[config.mk]
export PLATFORM = ihp-sg13g2
export DESIGN_NAME = uart_rx_flat
export DESIGN_NICKNAME = d
export VERILOG_FILES = /design/src/rtl/uart_pkg.sv /design/src/rtl/uart_rx_if.sv /design/src/rtl/sync_ff.sv /design/src/rtl/uart_rx.sv /design/src/flat_wrapper.sv
export SDC_FILE = /design/constraint.sdc
export NUM_CORES = 1
export LEC_CHECK = 0
export ABC_AREA = 1
export BUFFER_PORTS_ARGS = -buffer_cell sg13g2_buf_2
export CORE_ASPECT_RATIO = 0.5
export CORE_UTILIZATION = 45
export CTS_CLUSTER_DIAMETER = 150
export DETAILED_ROUTE_END_ITERATION = 8
export PLACE_DENSITY = 0.71
export SYNTH_ARGS = -nofsm -noshare
export SYNTH_HDL_FRONTEND = slang
export SYNTH_SLANG_ARGS = --single-unit
export TNS_END_PERCENT = 100
[constraint.sdc]
create_clock -name i_clock -period 2.4 [get_ports i_clock]
set_input_delay 0.48 -clock i_clock [delete_from_list [all_inputs] [get_ports i_clock]]
set_output_delay 0.48 -clock i_clock [all_outputs]
set_load 0.1 [all_outputs]
[src/rtl/uart_pkg.sv]
// Shared UART definitions: receiver FSM states and frame constants used by uart_rx and uart_tx.
package uart_pkg;

  localparam int DEFAULT_CLKS_PER_BIT = 868;
  localparam int UART_DATA_BITS       = 8;

  typedef enum logic [2:0] {
    IDLE,
    START,
    DATA,
    PARITY,
    STOP,
    WAIT_IDLE
  } rx_state_t;

endpackage

[src/rtl/uart_rx_if.sv]
// Received-byte bus from uart_rx to its consumer; o_parity_err exists only with UART_RX_PARITY_EN.
interface uart_rx_if;
  import uart_pkg::*;

  logic [UART_DATA_BITS-1:0] o_data;
  logic                      o_valid;
  logic                      o_frame_err;
  logic                      o_busy;
`ifdef UART_RX_PARITY_EN
  logic                      o_parity_err;
`endif

  modport master (
    output o_data,
    output o_valid,
    output o_frame_err,
`ifdef UART_RX_PARITY_EN
    output o_parity_err,
`endif
    output o_busy
  );

  modport slave (
    input o_data,
    input o_valid,
    input o_frame_err,
`ifdef UART_RX_PARITY_EN
    input o_parity_err,
`endif
    input o_busy
  );

endinterface

[src/rtl/sync_ff.sv]
// Multi-flop synchroniser for asynchronous single-bit inputs; resets to 1 so an idle-high line stays idle.
module sync_ff #(
  parameter int STAGES = 2
) (
  input  logic clk,
  input  logic rst,
  input  logic d,
  output logic q
);

  logic [STAGES-1:0] chain;

  always_ff @(posedge clk) begin
    if (rst) chain <= '1;
    else     chain <= {chain[STAGES-2:0], d};
  end

  assign q = chain[STAGES-1];

endmodule

[src/rtl/uart_rx.sv]
// 8N1 UART receiver sampling each bit at its centre; define UART_RX_PARITY_EN for an even-parity bit
// between the data bits and the stop bit.
module uart_rx
  import uart_pkg::*;
#(
  parameter int CLKS_PER_BIT = DEFAULT_CLKS_PER_BIT,
  parameter int SYNC_STAGES  = 2
) (
  input  logic      i_clock,
  input  logic      i_reset,
  input  logic      i_signal,
  uart_rx_if.master rx_out
);

  localparam int TICK_W = $clog2(CLKS_PER_BIT);
  localparam logic [TICK_W-1:0] HALF_TICK = TICK_W'(CLKS_PER_BIT / 2 - 1);
  localparam logic [TICK_W-1:0] LAST_TICK = TICK_W'(CLKS_PER_BIT - 1);
  localparam logic [2:0]        LAST_BIT  = 3'(UART_DATA_BITS - 1);

  logic                      rx_s;
  rx_state_t                 state;
  logic [TICK_W-1:0]         tick;
  logic [2:0]                bit_idx;
  logic [UART_DATA_BITS-1:0] shift;
  logic [UART_DATA_BITS-1:0] data_r;
  logic                      valid_r;
  logic                      frame_err_r;
  logic                      busy_r;
`ifdef UART_RX_PARITY_EN
  logic                      parity_bad;
  logic                      parity_err_r;
`endif

  sync_ff #(
    .STAGES(SYNC_STAGES)
  ) u_sync (
    .clk(i_clock),
    .rst(i_reset),
    .d  (i_signal),
    .q  (rx_s)
  );

  // Returning to IDLE at the stop-bit centre leaves half a bit to catch an immediately following start bit.
  always_ff @(posedge i_clock) begin
    if (i_reset) begin
      state       <= IDLE;
      tick        <= '0;
      bit_idx     <= '0;
      shift       <= '0;
      data_r      <= '0;
      valid_r     <= 1'b0;
      frame_err_r <= 1'b0;
      busy_r      <= 1'b0;
`ifdef UART_RX_PARITY_EN
      parity_bad   <= 1'b0;
      parity_err_r <= 1'b0;
`endif
    end else begin
      valid_r     <= 1'b0;
      frame_err_r <= 1'b0;
`ifdef UART_RX_PARITY_EN
      parity_err_r <= 1'b0;
`endif
      unique case (state)
        IDLE: begin
          if (!rx_s) begin
            state  <= START;
            tick   <= '0;
            busy_r <= 1'b1;
          end
        end
        START: begin
          if (tick == HALF_TICK) begin
            tick <= '0;
            if (!rx_s) begin
              state   <= DATA;
              bit_idx <= '0;
            end else begin
              state  <= IDLE;
              busy_r <= 1'b0;
            end
          end else begin
            tick <= tick + 1'b1;
          end
        end
        DATA: begin
          if (tick == LAST_TICK) begin
            shift   <= {rx_s, shift[UART_DATA_BITS-1:1]};
            tick    <= '0;
            bit_idx <= bit_idx + 1'b1;
            if (bit_idx == LAST_BIT) begin
`ifdef UART_RX_PARITY_EN
              state <= PARITY;
`else
              state <= STOP;
`endif
            end
          end else begin
            tick <= tick + 1'b1;
          end
        end
`ifdef UART_RX_PARITY_EN
        PARITY: begin
          if (tick == LAST_TICK) begin
            parity_bad <= (^shift) ^ rx_s;
            tick       <= '0;
            state      <= STOP;
          end else begin
            tick <= tick + 1'b1;
          end
        end
`endif
        STOP: begin
          if (tick == LAST_TICK) begin
            tick <= '0;
            if (rx_s) begin
              state  <= IDLE;
              busy_r <= 1'b0;
`ifdef UART_RX_PARITY_EN
              if (parity_bad) begin
                parity_err_r <= 1'b1;
              end else begin
                data_r  <= shift;
                valid_r <= 1'b1;
              end
`else
              data_r  <= shift;
              valid_r <= 1'b1;
`endif
            end else begin
              frame_err_r <= 1'b1;
              state       <= WAIT_IDLE;
            end
          end else begin
            tick <= tick + 1'b1;
          end
        end
        WAIT_IDLE: begin
          if (rx_s) begin
            state  <= IDLE;
            tick   <= '0;
            busy_r <= 1'b0;
          end
        end
        default: begin
          state  <= IDLE;
          tick   <= '0;
          busy_r <= 1'b0;
        end
      endcase
    end
  end

  assign rx_out.o_data      = data_r;
  assign rx_out.o_valid     = valid_r;
  assign rx_out.o_frame_err = frame_err_r;
  assign rx_out.o_busy      = busy_r;
`ifdef UART_RX_PARITY_EN
  assign rx_out.o_parity_err = parity_err_r;
`endif

endmodule

[src/flat_wrapper.sv]
// flat-port wrapper written by rule: the top's interface ports become plain ports
module uart_rx_flat import uart_pkg::*;
#(
  parameter int CLKS_PER_BIT = DEFAULT_CLKS_PER_BIT,
  parameter int SYNC_STAGES  = 2
)
  (i_clock, i_reset, i_signal, rx_out_o_data, rx_out_o_valid, rx_out_o_frame_err, rx_out_o_busy);
  uart_rx_if rx_out_i ();
  input  logic i_clock;
  input  logic i_reset;
  input  logic i_signal;
  output wire logic [$bits(rx_out_i.o_data)-1:0] rx_out_o_data;
  output wire logic [$bits(rx_out_i.o_valid)-1:0] rx_out_o_valid;
  output wire logic [$bits(rx_out_i.o_frame_err)-1:0] rx_out_o_frame_err;
  output wire logic [$bits(rx_out_i.o_busy)-1:0] rx_out_o_busy;
  assign rx_out_o_data = rx_out_i.o_data;
  assign rx_out_o_valid = rx_out_i.o_valid;
  assign rx_out_o_frame_err = rx_out_i.o_frame_err;
  assign rx_out_o_busy = rx_out_i.o_busy;
  uart_rx #(.CLKS_PER_BIT(CLKS_PER_BIT), .SYNC_STAGES(SYNC_STAGES)) u_core (.i_clock(i_clock), .i_reset(i_reset), .i_signal(i_signal), .rx_out(rx_out_i));
endmodule
==> impl_metrics.tcl, run 1 <==
set metrics [dict create \
    end_kind "flip-flop" \
    track_usage 0.0550 \
    core.rowCount 16 \
    crit_required_ns 2.50 \
    viasPerCell 5.45 \
    vdd_drop_max_v 0.0116 \
    ys_types 23 \
    fmax_ghz 0.764 \
    tns_ns 0 \
    path_clk_slew_ns 0.04 \
    cts_resized 0 \
    place_congestion 0.464 \
    drt_iter0_markers 109 \
    synthTopCellsByCount "dfrbpq_1 (37), nand2_1 (34), nor2_1 (25)" \
    cp_cell_sequence "nand3_1 > nor2_2 > nand3_1 > buf_1 > o21ai_1 > a21oi_1" \
    grt_pass1_wl_mm 9.53 \
    port_buffers 13 \
    routed_wl_mm 5.56 \
    whs_ns 0.276 \
    chipWidth_um 160 \
    yosys.cell_count.top_type "dfrbpq_1" \
    crit_arrival_ns 1.41 \
    die-area_um2 15600 \
    fin_crit_sh 0.546 \
    cts_sinks 37 \
    worst_pin_slew_ns 0.325 \
    worstPathMaxFanout 8 \
    p_sw_mw 0.437 \
    cts_setup_buffers 0 \
    crit_top_cell "nand3_1" \
    finalSetupViolCount 0 \
    synth_warnings 1 \
    drv_fanout 0 \
    die_h_um 97.4 \
    dp_hpwl_mm 4.29 \
    drtPass1Iterations 4 \
    use_metal3 0.0875 \
    critPathMaxStageDelay_ns 0.28 \
    power_switching_share 0.272 \
    post-route-min-period_ns 1.31 \
    wl_per_cell_um 18.9 \
    root_buffer "buf_4" \
    core_area_um2 7520 \
    critical_path_class "flip-flop to flip-flop" \
    startpoint_type "flip-flop" \
    htreeDepth 3 \
    initial_utilization 0.466 \
    n_tap_cell 0 \
    rsz0062_at_grt "no" \
    clkPwrFrac 0.175 \
    fin_skew_ns 0.00613 \
    cts_max_path_buffers 2 \
    synth_top_area_share 0.517 \
    dr_total_vias 1607 \
    ioPinCount 14 \
    drive_above_1_share 0.156 \
    status "complete, no violations" \
    postRouteAntennaNets 0 \
    clock_latency_ns 0.22 \
    netlist_area_um2 3500 \
    power_leakage_nw 230 \
    synth_top_area_cell "dfrbpq_1" \
    hold_viol 0 \
    seqPwrFrac 0.575 \
    hp-class "flip-flop to flip-flop" \
    p_comb_frac 0.250 \
    use_metal4 0 \
    grt.metal2_usage 0.140 \
    ys_top_cells_by_area "dfrbpq_1 (52%), nand2_1 (7.0%), a21oi_1 (6.2%)" \
    antenna-diode-count 0 \
    syn2layout_area_growth_pct 14.6 \
    cts_tree "built" \
    intPower_mw 1.17 \
    r2r_setup_slack_ns 1.09 \
    syn_avg_cell_area_um2 15.1 \
    cts_buffers 9 \
    maxSlewViolCount 0 \
    maxSlewHeadroom 0.870 \
    grt_busiest_layer "Metal2" \
    drcViolationCount 0 \
    synth-seq-area-share 0.517 \
    synth_flop_cell "dfrbpq_1" \
    grt_pass1_vias 1631 \
    synth.ff_latch_count 37 \
    cpMaxStageDelayCell "nand3_1" \
    powerDensity_nw_per_um2 401 \
    antenna_found_initial 0 \
    drv_cap 0 \
    nNetsFinal 297 \
    grt-ovfl-total 0 \
    holdBufCountCts 0 \
    grt_start_max_net_pins 9 \
    post_synth_inst_count 232 \
]
final timing paths:
kind	cells after the start	endpoint	from
worst min register to register	1	u_core.u_sync.chain[1]$_SDFF_PP1_	u_core.u_sync.chain[0]$_SDFF_PP1_
worst max register to register	6	u_core.shift[4]$_SDFFE_PP0P_	u_core.tick[6]$_SDFFE_PP0P_
worst min-delay path	1	u_core.u_sync.chain[1]$_SDFF_PP1_	u_core.u_sync.chain[0]$_SDFF_PP1_
worst max-delay path	6	u_core.shift[4]$_SDFFE_PP0P_	u_core.tick[6]$_SDFFE_PP0P_
worst max-delay path: cells and delay by family, from the launching register on:
family	cells	cell delay [ns]
AOI/OAI and AO/OA	2	0.17
buffers and inverters	1	0.20
DFF	1	0.26
and+or+nand+nor	3	0.56
sequential cells by signal, indices dropped and copies added (netlist names):
name                       cells
u_core.tick                   10
u_core.rx_out.o_data           8
u_core.shift                   8
u_core.bit_idx                 3
u_core.state                   3
u_core.u_sync.chain            2
u_core.rx_out.o_busy           1
u_core.rx_out.o_frame_err      1
u_core.rx_out.o_valid          1
cell families after synthesis:
family / Yosys count / synth area share
and+or+nand+nor: 118 / 0.293
AOI/OAI and AO/OA: 45 / 0.117
DFF: 37 / 0.517
buffers and inverters: 28 / 0.0590
xor gates and xnor gates: 3 / 0.0124
other: 1 / 0.00207
power groups by stage:
stage / combinational [mW] / sequential, mW / clock [mW]
floorplan: 0.295 / 0.953 / 0
global placement: 0.395 / 0.933 / 0
detailed placement: 0.397 / 0.934 / 0
CTS: 0.399 / 0.924 / 0.295
global route: 0.453 / 0.929 / 0.321
finish: 0.401 / 0.925 / 0.282
layout by cell type (no fill, tap or decap):
cell | Yosys | layout
dfrbpq_1 | 37 | 37
inv_1 | 17 | 20
tiehi | 1 | 37
nor3_1 | 10 | 10
nand2b_1 | 6 | 6
nand3_1 | 18 | 18
nand2_2 | 6 | 6
nor3_2 | 4 | 4
nor2b_1 | 5 | 5
buf_4 | 2 | 9
inv_4 | 1 | 1
xnor2_1 | 3 | 3
buf_1 | 1 | 6
buf_2 | 0 | 13
nor2_2 | 6 | 6
nor2_1 | 25 | 25
nor4_1 | 2 | 2
nand2_1 | 34 | 34
inv_2 | 6 | 6
o21ai_1 | 21 | 21
a21oi_1 | 24 | 24
nand3b_1 | 1 | 1
nor2b_2 | 1 | 1
per-stage QoR:
stage / instances / total power [mW] / instance area [um^2] / utilization / worst slack [ns]
finish: 295 / 1.61 / 4010 / 0.534 / 1.09
global placement: 283 / 1.33 / 3870 / 0.514 / 1.06
global route: 295 / 1.70 / 4010 / 0.534 / 0.945
CTS: 295 / 1.62 / 4010 / 0.534 / 1.08
detailed placement: 283 / 1.33 / 3870 / 0.514 / 1.05
floorplan: 268 / 1.25 / 3760 / - / 1.38
metal layers:
layer   vias up  wire length (um)
Metal5        -                 0
Metal4        0               193
Metal3       38              2480
Metal2      689              2890
Metal1      880                 -
layout make-up:
class / instances / area (um^2)
clock buffers: 9 / 131
clock inverters: 3 / 16.3
fillers: 439 / 3510
inverters: 24 / 147
multi-input cells: 166 / 1480
flip-flops and latches: 37 / 1810
tie cells: 37 / 269
repair buffers: 19 / 161
Power figures use the tool's default switching activity.
==> run 2, diff against run 1 <==
- PLACE_DENSITY: 0.71 -> 0.74
- clock period: 2.4 -> 1.16 ns (I/O delays scaled with it)
==> impl_metrics.tcl, run 2 (same netlist as run 1, synthesis figures left out) <==
set metrics [dict create \
    worstPathMaxFanout 5 \
    cts_buffers 9 \
    hold_path_end "u_core.u_sync.chain[0]$_SDFF_PP1_" \
    end_kind "flip-flop" \
    n_tap_cell 0 \
    cts_tree "built" \
    rr_endpoint "u_core.state[1]$_SDFFE_PP0P_" \
    fmax_ghz 0.910 \
    dp_hpwl_mm 4.39 \
    rr_startpoint "u_core.state[0]$_SDFFE_PP0P_" \
    fill_cells 420 \
    final_cell_mix "tiehi (37), nand2_1 (29), dfrbpq_1 (26), a21oi_1 (23), nor2_1 (22)" \
    cts_sinks 37 \
    fin_skew_ns 0.00748 \
    drcViolationCount 0 \
    pre_cts_ws_ns 0.0225 \
    post-route-min-period_ns 1.10 \
    routed_wl_mm 6.24 \
    hp-class "input port to flip-flop" \
    antenna-diode-count 0 \
    status "complete, no violations" \
    min-delay-start "i_signal" \
    nNetsFinal 318 \
    clock_latency_ns 0.23 \
    cts_max_path_buffers 2 \
    rr_worst_depth 9 \
    grt_start_max_net_pins 9 \
    port_buffers 13 \
    drtPass1Iterations 4 \
    wl_metal3_mm 2.59 \
    finalNonFillerCells 316 \
    die_h_um 97.4 \
    powerDensity_nw_per_um2 817 \
    whs_ns 0.162 \
    wl_metal4_um 246 \
    drv_fanout 0 \
    largest_register_ffs 10 \
    drv_cap 0 \
    drt_iter0_markers 175 \
    syn2layout_area_growth_pct 22.8 \
    chipWidth_um 160 \
    power_leakage_nw 217 \
    viasPerCell 5.43 \
    vdd_drop_max_v 0.0444 \
    startpoint_type "flip-flop" \
    track_usage 0.0568 \
    power_mw 3.52 \
    drive_above_1_share 0.250 \
    core_area_um2 7520 \
    fin_crit_sh 0.947 \
    grt-ovfl-total 0 \
    route.layer.metal2.wl_mm 3.40 \
    dr_total_vias 1717 \
    final_cell_area_um2 4300 \
    cpMaxStageDelayCell "dfrbpq_2" \
    final_common_cell "tiehi" \
    place_inst 289 \
    initial_utilization 0.466 \
    worst_pin_slew_ns 0.232 \
    finalSetupViolCount 0 \
    topRoutingLayerUsed "Metal4" \
    postLayoutSetupSlackWorst_ns 0.0610 \
    crit_arrival_ns 1.19 \
    cp_cell_sequence "nor2_2 > nand3_1 > nand2_2 > buf_1 > nor2_2 > nand3_1 > buf_4 > nand2_1 > nor2b_1" \
    min_path_cells 2 \
    place_congestion 0.462 \
    postRouteAntennaNets 0 \
    wl_per_cell_um 19.7 \
    maxSlewViolCount 0 \
    maxSlewHeadroom 0.907 \
    crit_required_ns 1.26 \
    hold_viol 0 \
    critical_path_class "flip-flop to flip-flop" \
    regMostFlops "u_core.tick" \
    critPathMaxStageDelay_ns 0.23 \
    r2r_setup_slack_ns 0.06 \
    path_clk_slew_ns 0.05 \
    die-area_um2 15600 \
    grt_pass1_wl_mm 9.71 \
    ioPinCount 14 \
    root_buffer "buf_4" \
    core.rowCount 16 \
    grt_pass1_vias 1627 \
    htreeDepth 3 \
    antenna_found_initial 0 \
    place_area_um2 3940 \
]
## run 2: cell types whose count changed in the layout (fill, tap and decap cells not counted), moves of 3 or more
cell,change
buf_1,+13
buf_2,+3
buf_4,+4
dfrbpq_1,-11
dfrbpq_2,+11
nand2_1,-5
nand2_2,+5
nor2_1,-3
nor2_2,+3
nor3_1,-4
nor3_2,+4
## run 2: worst max-delay path by stage
stage,startpoint,to,slack [ns],cells past startpoint
floorplan,u_core.tick[6]$_SDFFE_PP0P_,u_core.rx_out.o_data[0]$_SDFFE_PP0P_,0.19,6
global route,u_core.tick[8]$_SDFFE_PP0P_,u_core.state[1]$_SDFFE_PP0P_,-0.01,8
CTS,u_core.state[0]$_SDFFE_PP0P_,u_core.tick[1]$_SDFFE_PP0P_,0.01,5
global placement,u_core.state[0]$_SDFFE_PP0P_,u_core.tick[1]$_SDFFE_PP0P_,0.05,5
finish,u_core.state[0]$_SDFFE_PP0P_,u_core.state[1]$_SDFFE_PP0P_,0.06,9
detailed placement,u_core.state[0]$_SDFFE_PP0P_,u_core.tick[1]$_SDFFE_PP0P_,0.02,5
## run 2: through the flow
stage,TNS [ns],utilization
6_report,0,0.572
5_1_grt,-0.0635,0.572
4_1_cts,0,0.543
3_5_place_dp,0,0.523
3_3_place_gp,0,0.523
2_1_floorplan,0,-
## run 2: repair_timing
item                       4_1_cts  5_1_grt
setup buffers                    0       15
setup endpoints to repair        0       27
gates resized for setup          0       29
hold buffers                     0        0
## run 2: layout make-up
type | instances | area, um^2 | share of cell area
multi-input cells | 166 | 1540 | 0.359
repair buffers | 40 | 365 | 0.0847
flip-flops and latches | 37 | 1830 | 0.426
tie cells | 37 | 269 | 0.0624
clock buffers | 9 | 131 | 0.0304
inverters | 24 | 147 | 0.0341
clock inverters | 3 | 16.3 | 0.00379
## run 2: report_power, final
group	switching, mW	internal [mW]
Sequential	0.0742	1.86
Combinational	0.612	0.378
Clock	0.301	0.292
Total	0.988	2.53
## run 2: metal layers
layer	global-route usage	up-vias
Metal4	0.00122	0
Metal1	-	928
Metal5	0	-
Metal3	0.0852	54
Metal2	0.150	735
## run 2: worst max-delay path: cells and delay by family, from the launching register on
| family | cells | cell delay (ns) |
|---|---|---|
| flip-flops | 1 | 0.23 |
| AND/OR/NAND/NOR | 7 | 0.52 |
| buffers and inverters | 2 | 0.20 |
==> run 3, diff against run 2 <==
- ABC_AREA: 1 -> 0
==> impl_metrics.tcl, run 3 <==
set metrics [dict create \
    startpoint_type "flip-flop" \
    cts_max_path_buffers 2 \
    finalSetupViolCount 3 \
    grt_start_max_net_pins 9 \
    synth-seq-area-share 0.523 \
    maxSlewViolCount 0 \
    vdd_drop_max_v 0.0116 \
    finalNonFillerCells 303 \
    drive_above_1_share 0.175 \
    core_area_um2 7490 \
    drtPass1Iterations 4 \
    synth_top_area_share 0.523 \
    die_h_um 97.1 \
    crit_required_ns 1.27 \
    synth_flop_cell "dfrbpq_1" \
    cts_tree "built" \
    final_common_cell "buf_1" \
    grt-ovfl-total 0 \
    cpMaxStageDelayCell "dfrbpq_2" \
    dr_total_vias 1619 \
    regMostFlops "u_core.tick" \
    largest_register_ffs 10 \
    track_usage 0.0516 \
    powerDensity_nw_per_um2 662 \
    whs_ns 0.177 \
    ys_types 31 \
    synth_warnings 1 \
    grt_pass1_vias 1544 \
    htreeDepth 3 \
    fmax_ghz 0.846 \
    viasPerCell 5.34 \
    die-area_um2 15400 \
    initial_utilization 0.463 \
    holdBufCountCts 0 \
    cp.buffers_inverters 2 \
    routed_wl_mm 5.74 \
    path_clk_slew_ns 0.04 \
    worst_pin_slew_ns 0.219 \
    place_inst 277 \
    fin_crit_sh 1.02 \
    drv_fanout 0 \
    syn_avg_cell_area_um2 17.2 \
    violations "setup timing" \
    postRouteAntennaNets 0 \
    worstPathMaxFanout 3 \
    rsz0062_at_grt "yes" \
    root_buffer "buf_4" \
    postLayoutSetupSlackWorst_ns -0.0216 \
    drcViolationCount 0 \
    ioPinCount 14 \
    drv_cap 0 \
    antenna-diode-count 0 \
    clock_latency_ns 0.23 \
    power_leakage_nw 215 \
    critical_path_class "flip-flop to flip-flop" \
    synthTopCellsByCount "dfrbpq_1 (37), nand2_1 (27), a21oi_1 (19)" \
    chipWidth_um 159 \
    hp-class "input port to flip-flop" \
    cp_cell_sequence "nor2b_2 > nand4_1 > buf_2 > o21ai_1 > and3_2 > o21ai_1 > buf_1 > mux2_1" \
    cts_buffers 9 \
    critPathMaxStageDelay_ns 0.20 \
    tns_ns -0.0558 \
    core.rowCount 16 \
    crit_arrival_ns 1.29 \
    path_delay_family "simple AND/OR/NAND/NOR gates" \
    r2r_setup_slack_ns -0.02 \
    fin_skew_ns 0.00793 \
    synth.ff_latch_count 37 \
    antenna_found_initial 0 \
    synth_top_area_cell "dfrbpq_1" \
    post-route-min-period_ns 1.18 \
    fill_cells 402 \
    end_kind "flip-flop" \
    crit_top_cell "o21ai_1" \
    netlist_area_um2 3470 \
    post_synth_inst_count 202 \
    yosys.cell_count.top_type "dfrbpq_1" \
    n_tap_cell 0 \
    cts_sinks 37 \
    dp_hpwl_mm 4.34 \
    grt_pass1_wl_mm 9.18 \
    final_cell_mix "buf_1 (39), tiehi (37), dfrbpq_1 (31), nand2_1 (25), buf_2 (21)" \
    hold_viol 0 \
    drt_iter0_markers 78 \
    ys_top_cells_by_area "dfrbpq_1 (52%), mux2_1 (5.8%), nand2_1 (5.7%)" \
    nNetsFinal 301 \
    port_buffers 13 \
    wl_per_cell_um 19.0 \
    maxSlewHeadroom 0.913 \
    status "finished with violations" \
    syn2layout_area_growth_pct 25.1 \
    place_congestion 0.462 \
]
[run 3: logic make-up (layout without fill, tap and decap cells)]
| group | count (synthesis) | count (layout) | synth area share |
|---|---|---|---|
| compound gates | 32 | 32 | 0.0874 |
| xor+xnor | 12 | 12 | 0.0502 |
| buf+inv | 14 | 79 | 0.0398 |
| flops | 37 | 37 | 0.523 |
| mux | 11 | 11 | 0.0576 |
| other cells | 1 | 37 | 0.00209 |
| simple gates | 95 | 95 | 0.240 |
[run 3: repair_timing]
action,CTS,global route
pin swaps,4,12
setup buffers,3,8
setup endpoints to repair,17,30
gates resized for setup,5,15
[run 3: cell type report]
cell class	count	area (um^2)	share of cell area
sequential	37	1820	0.421
multi-input combinational	150	1550	0.357
timing repair buffer	59	497	0.115
tie	37	269	0.0619
clock buffer	13	160	0.0368
inverter	4	21.8	0.00502
clock inverter	3	16.3	0.00377
[run 3: final timing paths]
kind                                startpoint  cells after the start                           endpoint
max                u_core.tick[6]$_SDFFE_PP0P_                      8       u_core.state[1]$_SDFFE_PP0P_
min                                   i_signal                      2  u_core.u_sync.chain[0]$_SDFF_PP1_
max reg2reg        u_core.tick[6]$_SDFFE_PP0P_                      8       u_core.state[1]$_SDFFE_PP0P_
min reg2reg  u_core.u_sync.chain[0]$_SDFF_PP1_                      1  u_core.u_sync.chain[1]$_SDFF_PP1_
[run 3: worst reg2reg max path: cells and delay by family (launching register included)]
kind	cells	stage delay, ns
buffers and inverters	2	0.21
flip-flops	1	0.20
AND/OR/NAND/NOR	3	0.35
AO/OA/AOI/OAI	2	0.19
multiplexers	1	0.12
[run 3: metal layers]
metal	vias up	GRT usage	wire length (um)
Metal5	-	0	0
Metal2	716	0.145	3300
Metal3	37	0.0723	2280
Metal4	0	0	164
Metal1	866	-	-
[run 3: metrics by stage]
step                      cell area (um^2)  utilization  worst slack (ns)  power, mW
after floorplan                       3730            -           0.00555       2.10
after global placement                4010        0.536            0.0169       2.18
after detailed placement              4010        0.536           -0.0329       2.19
after CTS                             4220        0.564           0.00136       2.83
after global routing                  4340        0.579           -0.0897       2.98
final                                 4340        0.579           -0.0216       2.87
[run 3: where the power goes]
| part | internal (mW) | switching [mW] |
|---|---|---|
| combinational | 0.185 | 0.237 |
| clock | 0.330 | 0.297 |
| sequential | 1.78 | 0.0367 |
